File: src/rtl/otp_macro_arbiter.sv
// OTP macro command sequencer: issues Init after reset, then round-robin shares the
// single-outstanding macro command channel between NumReq requesters with a response watchdog.
package caliptra_prim_otp_pkg;
  typedef enum logic [2:0] {
    Read     = 3'b000,
    Write    = 3'b001,
    ReadRaw  = 3'b010,
    WriteRaw = 3'b011,
    Init     = 3'b111
  } cmd_e;

  typedef enum logic [2:0] {
    NoError              = 3'h0,
    MacroError           = 3'h1,
    MacroEccCorrError    = 3'h2,
    MacroEccUncorrError  = 3'h3,
    MacroWriteBlankError = 3'h4
  } err_e;
endpackage

module otp_macro_arbiter
  import caliptra_prim_otp_pkg::*;
#(
  parameter int unsigned NumReq        = 4,
  parameter int unsigned Width         = 16,
  parameter int unsigned SizeWidth     = 2,
  parameter int unsigned AddrWidth     = 10,
  parameter int unsigned TimeoutCycles = 1024,
  localparam int unsigned IfWidth      = (2**SizeWidth) * Width
) (
  input  logic                                clk_i,
  input  logic                                rst_ni,
  input  logic [NumReq-1:0]                   req_valid_i,
  output logic [NumReq-1:0]                   req_ready_o,
  input  cmd_e [NumReq-1:0]                   req_cmd_i,
  input  logic [NumReq-1:0][SizeWidth-1:0]    req_size_i,
  input  logic [NumReq-1:0][AddrWidth-1:0]    req_addr_i,
  input  logic [NumReq-1:0][IfWidth-1:0]      req_wdata_i,
  output logic [NumReq-1:0]                   rsp_valid_o,
  output logic [IfWidth-1:0]                  rsp_rdata_o,
  output err_e                                rsp_err_o,
  output logic                                otp_valid_o,
  input  logic                                otp_ready_i,
  output cmd_e                                otp_cmd_o,
  output logic [SizeWidth-1:0]                otp_size_o,
  output logic [AddrWidth-1:0]                otp_addr_o,
  output logic [IfWidth-1:0]                  otp_wdata_o,
  input  logic                                otp_valid_i,
  input  logic [IfWidth-1:0]                  otp_rdata_i,
  input  err_e                                otp_err_i,
  output logic                                init_done_o,
  output logic                                fatal_err_o
);

  localparam int unsigned IdxW = (NumReq > 1) ? $clog2(NumReq) : 1;
  localparam int unsigned CntW = (TimeoutCycles > 0) ? $clog2(TimeoutCycles + 1) : 1;

  // Codewords of a shortened Hamming code: pairwise Hamming distance >= 3.
  typedef enum logic [5:0] {
    ResetSt    = 6'b100110,
    InitCmdSt  = 6'b010101,
    InitWaitSt = 6'b001011,
    IdleSt     = 6'b110011,
    CmdSt      = 6'b101101,
    WaitSt     = 6'b011110,
    ErrorSt    = 6'b111000
  } state_e;

  state_e                 state_q;
  logic [IdxW-1:0]        rr_q, owner_q;
  logic [CntW-1:0]        wdog_q;
  logic                   otp_valid_q;
  cmd_e                   cmd_q;
  logic [SizeWidth-1:0]   size_q;
  logic [AddrWidth-1:0]   addr_q;
  logic [IfWidth-1:0]     wdata_q;
  logic [NumReq-1:0]      rsp_valid_q;
  logic [IfWidth-1:0]     rsp_rdata_q;
  err_e                   rsp_err_q;
  logic                   init_done_q, fatal_q;

  logic                   gnt_found;
  logic [IdxW-1:0]        gnt_idx, cand;
  cmd_e                   gnt_cmd;
  logic                   gnt_legal;
  logic                   wdog_hit;

  // Wrap-around search for the first valid requester at or after rr_q.
  always_comb begin
    gnt_found = 1'b0;
    gnt_idx   = '0;
    cand      = '0;
    for (int unsigned i = 0; i < NumReq; i++) begin
      cand = IdxW'((32'(rr_q) + i) % NumReq);
      if (!gnt_found && req_valid_i[cand]) begin
        gnt_found = 1'b1;
        gnt_idx   = cand;
      end
    end
  end

  assign gnt_cmd     = req_cmd_i[gnt_idx];
  assign gnt_legal   = gnt_cmd inside {Read, Write, ReadRaw, WriteRaw};
  assign req_ready_o = (state_q == IdleSt && gnt_found) ? (NumReq'(1) << gnt_idx) : '0;
  assign wdog_hit    = (TimeoutCycles != 0) && (32'(wdog_q) + 32'd1 >= TimeoutCycles);

  always_ff @(posedge clk_i or negedge rst_ni) begin
    if (!rst_ni) begin
      state_q     <= ResetSt;
      rr_q        <= '0;
      owner_q     <= '0;
      wdog_q      <= '0;
      otp_valid_q <= 1'b0;
      cmd_q       <= Read;
      size_q      <= '0;
      addr_q      <= '0;
      wdata_q     <= '0;
      rsp_valid_q <= '0;
      rsp_rdata_q <= '0;
      rsp_err_q   <= NoError;
      init_done_q <= 1'b0;
      fatal_q     <= 1'b0;
    end else begin
      rsp_valid_q <= '0;
      case (state_q)
        ResetSt: begin
          state_q     <= InitCmdSt;
          otp_valid_q <= 1'b1;
          cmd_q       <= Init;
          size_q      <= '0;
          addr_q      <= '0;
          wdata_q     <= '0;
        end
        InitCmdSt: begin
          if (otp_ready_i) begin
            otp_valid_q <= 1'b0;
            wdog_q      <= '0;
            state_q     <= InitWaitSt;
          end
        end
        InitWaitSt: begin
          if (32'(wdog_q) < TimeoutCycles) wdog_q <= wdog_q + 1'b1;
          if (otp_valid_i) begin
            if (otp_err_i == NoError) begin
              init_done_q <= 1'b1;
              state_q     <= IdleSt;
            end else begin
              fatal_q <= 1'b1;
              state_q <= ErrorSt;
            end
          end else if (wdog_hit) begin
            fatal_q <= 1'b1;
            state_q <= ErrorSt;
          end
        end
        IdleSt: begin
          if (gnt_found) begin
            owner_q <= gnt_idx;
            rr_q    <= (32'(gnt_idx) == NumReq - 1) ? '0 : gnt_idx + 1'b1;
            if (gnt_legal) begin
              cmd_q       <= gnt_cmd;
              size_q      <= req_size_i[gnt_idx];
              addr_q      <= req_addr_i[gnt_idx];
              wdata_q     <= req_wdata_i[gnt_idx];
              otp_valid_q <= 1'b1;
              state_q     <= CmdSt;
            end else begin
              // Rejected locally; the macro never sees it and the FSM stays idle.
              rsp_valid_q[gnt_idx] <= 1'b1;
              rsp_rdata_q          <= '0;
              rsp_err_q            <= MacroError;
            end
          end
        end
        CmdSt: begin
          if (otp_ready_i) begin
            otp_valid_q <= 1'b0;
            wdog_q      <= '0;
            state_q     <= WaitSt;
          end
        end
        WaitSt: begin
          if (32'(wdog_q) < TimeoutCycles) wdog_q <= wdog_q + 1'b1;
          if (otp_valid_i) begin
            rsp_valid_q[owner_q] <= 1'b1;
            rsp_rdata_q          <= otp_rdata_i;
            rsp_err_q            <= otp_err_i;
            state_q              <= IdleSt;
          end else if (wdog_hit) begin
            rsp_valid_q[owner_q] <= 1'b1;
            rsp_rdata_q          <= '0;
            rsp_err_q            <= MacroError;
            init_done_q          <= 1'b0;
            fatal_q              <= 1'b1;
            state_q              <= ErrorSt;
          end
        end
        ErrorSt: begin
          otp_valid_q <= 1'b0;
          init_done_q <= 1'b0;
          fatal_q     <= 1'b1;
        end
        default: begin
          otp_valid_q <= 1'b0;
          init_done_q <= 1'b0;
          fatal_q     <= 1'b1;
          state_q     <= ErrorSt;
        end
      endcase
    end
  end

  assign otp_valid_o = otp_valid_q;
  assign otp_cmd_o   = cmd_q;
  assign otp_size_o  = size_q;
  assign otp_addr_o  = addr_q;
  assign otp_wdata_o = wdata_q;
  assign rsp_valid_o = rsp_valid_q;
  assign rsp_rdata_o = rsp_rdata_q;
  assign rsp_err_o   = rsp_err_q;
  assign init_done_o = init_done_q;
  assign fatal_err_o = fatal_q;

endmodule

File: config.mk
export PLATFORM = asap7
export DESIGN_NAME = otp_macro_arbiter
export DESIGN_NICKNAME = d
export VERILOG_FILES = /design/src/rtl/otp_macro_arbiter.sv
export SDC_FILE = /design/constraint.sdc
export NUM_CORES = 1
export LEC_CHECK = 0
export ABC_CLOCK_PERIOD_IN_PS = 580
export BUFFER_PORTS_ARGS = -buffer_cell BUFx4_ASAP7_75t_R
export CAP_MARGIN = 20
export CORE_ASPECT_RATIO = 0.5
export CORE_MARGIN = 1.5
export CORE_UTILIZATION = 47
export CORNER = TC
export DETAILED_ROUTE_END_ITERATION = 10
export GPL_ROUTABILITY_DRIVEN = 1
export GPL_TIMING_DRIVEN = 0
export HOLD_SLACK_MARGIN = 5.0
export PLACE_DENSITY_LB_ADDON = 0.08
export SYNTH_ARGS = -nofsm -noshare
export SYNTH_HDL_FRONTEND = slang
export SYNTH_SLANG_ARGS = --single-unit
File: constraint.sdc
# times in ps, capacitances in fF
create_clock -name clk_i -period 580 [get_ports clk_i]
set_clock_uncertainty 15 [all_clocks]
set_input_delay 58 -clock clk_i [delete_from_list [all_inputs] [get_ports clk_i]]
set_output_delay 58 -clock clk_i [all_outputs]
set_load 0.5 [all_outputs]
==> results.sh <==
export IMPL_clockBufferDepth=2
export IMPL_postCtsSetupBuffers=0
export IMPL_min_from="otp_err_i[0]"
export IMPL_finalSetupTns_ps=0
export IMPL_powerDensity_nw_per_um2=3270
export IMPL_cap_violations=0
export IMPL_rr_endpoint="otp_wdata_o[27]"
export IMPL_p_leak_uw=0.237
export IMPL_die_area_um2=473
export IMPL_dieWidth_um=29.3
export IMPL_hold_end="rsp_err_o[0]"
export IMPL_setup_viol=0
export IMPL_synthCells=1303
export IMPL_grt_pass1_wl_um=8360
export IMPL_min_path_type="primary input to flop"
export IMPL_cts_root_buf="BUFx8"
export IMPL_crit_required_ps=507
export IMPL_min_period_ps=496
export IMPL_yosysSeqAreaShare_pct=40.6
export IMPL_switchingPower_uw=267
export IMPL_cts_clk_slew_worst_paths_ps=15
export IMPL_io_buffers=546
export IMPL_ys_async_sr_fraction_pct=100
export IMPL_grt_ovfl_total=0
export IMPL_m3_length_um=2540
export IMPL_maxClockFrequency_mhz=2020
export IMPL_synth_area_leaders="DFFASRHQNx1, AND2x2, AO21x1"
export IMPL_ys_ff_latch=174
export IMPL_hpwl_um=4470
export IMPL_holdWs_ps=7.93
export IMPL_drt_iter0_drc=448
export IMPL_ff_latch_area_um2=66.0
export IMPL_die_height_um=16.2
export IMPL_reg2reg_depth=10
export IMPL_ys_warnings_count=1
export IMPL_htree_levels=4
export IMPL_wl_m2_um=1710
export IMPL_cp_arrival_ps=423
export IMPL_diodes=0
export IMPL_hold_violations=0
export IMPL_syn_area_um2=163
export IMPL_grtUsageTotal_pct=14.0
export IMPL_post_route_period_util_pct=85.5
export IMPL_cts_buffers=17
export IMPL_synth_most_common_cell="AND2x2"
export IMPL_synth_top_area_cell="DFFASRHQNx1"
export IMPL_fin_nets=2547
export IMPL_core_area_um2=340
export IMPL_critPathMaxFanout=10
export IMPL_p_sw_share_pct=33.0
export IMPL_fill_cells=1859
export IMPL_dr_pass1_iters=4
export IMPL_rsz0062_at_grt="false"
export IMPL_tightest_slew_ps=189
export IMPL_end_kind="primary output"
export IMPL_intPower_uw=541
export IMPL_pwr_share_clk_pct=50.9
export IMPL_grt_max_degree=68
export IMPL_dr_wl_m4_um=731
export IMPL_avgSynthCellArea_um2=0.125
export IMPL_place_congestion=0.605
export IMPL_synth_ff_type="DFFASRHQNx1"
export IMPL_wl_per_cell_um=2.47
export IMPL_clk_latency_ps=83
export IMPL_avgViaCountPerCell=7.01
export IMPL_r2r_start="rr_q[1]"
export IMPL_drive_gt1_share_pct=53.2
export IMPL_power_frac_seq_pct=24.4
export IMPL_vdd_drop_max_uv=2500
export IMPL_areaGrowthSynthToFinish_pct=52.2
export IMPL_num_vias=16050
export IMPL_floorplan_initialDensity_pct=47.8
export IMPL_synth_common_cells="AND2x2, INVx1, DFFASRHQNx1, AO21x1, BUFx2"
export IMPL_cp_start_kind="flop"
export IMPL_holdPathStages=4
export IMPL_final_max_slew_viol_count=0
export IMPL_grt_pass1_vias=15259
export IMPL_power_frac_comb_pct=24.7
export IMPL_multi_input_area_um2=80.1
export IMPL_drcViolationCount=0
export IMPL_cts_num_sinks=174
export IMPL_ios=548
export IMPL_wirelength_um=5650
export IMPL_status="finished clean"
export IMPL_cts_tree="done"
export IMPL_slew_headroom_pct=41.0
export IMPL_crit_type="flop to primary output"
export IMPL_row_count=48
export IMPL_synth_top_area_share_pct=40.6
export IMPL_antenna_left=0
export IMPL_regToRegSetupSlack_ps=116
export IMPL_synth_cell_type_count=34
==> how the worst max path moves through the flow <==
stage	from	to	slack [ps]	cells past startpoint
after floorplan	wdog_q[0]	rsp_err_o[0]	195	9
after global placement	rr_q[1]	otp_wdata_o[33]	125	10
after detailed placement	rr_q[1]	otp_wdata_o[31]	121	10
after CTS	rr_q[1]	req_ready_o[0]	87	7
after global routing	rr_q[1]	req_ready_o[0]	73	7
final	rr_q[1]	req_ready_o[2]	84	7
==> through the flow <==
step | setup WS, ps | power [uW] | instances | util, % | instance area, um2
6_report | 83.8 | 808 | 2290 | 72.7 | 247
5_1_grt | 72.9 | 830 | 2290 | 72.7 | 247
4_1_cts | 86.8 | 809 | 2288 | 72.7 | 247
3_5_place_dp | 121 | 387 | 2145 | 67.7 | 230
3_3_place_gp | 125 | 384 | 2143 | 67.4 | 229
2_1_floorplan | 195 | 296 | 1476 | - | 170
==> cells by family (layout without fill, tap and decap cells) <==
logic type,after synthesis,count (layout),synth area share [%]
XOR/XNOR,2,2,0.197
AND/OR/NAND/NOR,466,466,25.5
buffers and inverters,293,986,10.1
flip-flops,174,174,40.6
other,1,174,0.0269
AO/OA/AOI/OAI,367,367,23.6
==> worst max-delay path: stages, from the launching register on <==
cell	delay (ps)
DFFASRHQNx1	77
OA21x2	28
OA211x2	45
AOI21x1	38
BUFx2	50
BUFx2	45
AND3x1	33
BUFx4	26
==> placed cells by master, fill, tap and decap left out, types with 8 or more instances in the layout <==
cell and n:
OA211x2 87, AO32x1 70, TIEHIx1 174, NAND2x1 12, DFFASRHQNx1 174, INVx1 181, BUFx16f 16, AOI21x1 8
AND3x1 90, OR3x1 90, AND2x2 241, OA21x2 10, NOR2x1 8, BUFx2 217, BUFx4 545, AO21x1 172
==> registers in the layout (all words and copies together) (netlist names) <==
name / count
wdog_q: 11
state_q: 6
rr_q: 2
owner_q: 2
rsp_rdata_o: 64
otp_cmd_o: 3
otp_addr_o: 10
rsp_err_o: 3
otp_valid_o: 1
init_done_o: 1
otp_size_o: 2
otp_wdata_o: 64
rsp_valid_o: 4
fatal_err_o: 1
==> power groups by stage <==
stage / clock (uW) / sequential (uW) / combinational, uW
after CTS: 413 / 197 / 199
after floorplan: 0 / 202 / 94.1
after global placement: 0 / 202 / 182
final: 411 / 197 / 200
after global routing: 425 / 197 / 208
after detailed placement: 0 / 202 / 185
==> area by class of cell <==
cell class	instances	share of cell area (%)
Multi-Input combinational cell	835	32.4
Sequential cell	174	26.7
Tap cell	121	1.43
Buffer	112	3.44
Tie cell	174	3.08
Timing Repair Buffer	661	26.2
Clock buffer	17	2.15
Clock inverter	15	1.46
Inverter	181	3.20
==> timing repair <==
item	4_1_cts	5_1_grt
gates resized for setup	0	0
setup endpoints to repair	0	0
hold buffers	111	2
endpoints found under the hold margin	113	2
==> metal layers <==
| layer | vias to the layer above | track usage [%] | share of wire (%) |
|---|---|---|---|
| M6 | 0 | 0 | 0 |
| M7 | - | 0 | 0 |
| M5 | 0 | 9.46 | 12 |
| M4 | 480 | 6.15 | 13 |
| M3 | 1401 | 26.8 | 45 |
| M1 | 5990 | - | - |
| M2 | 8179 | 27.1 | 30 |
Power figures use the tool's default switching activity.
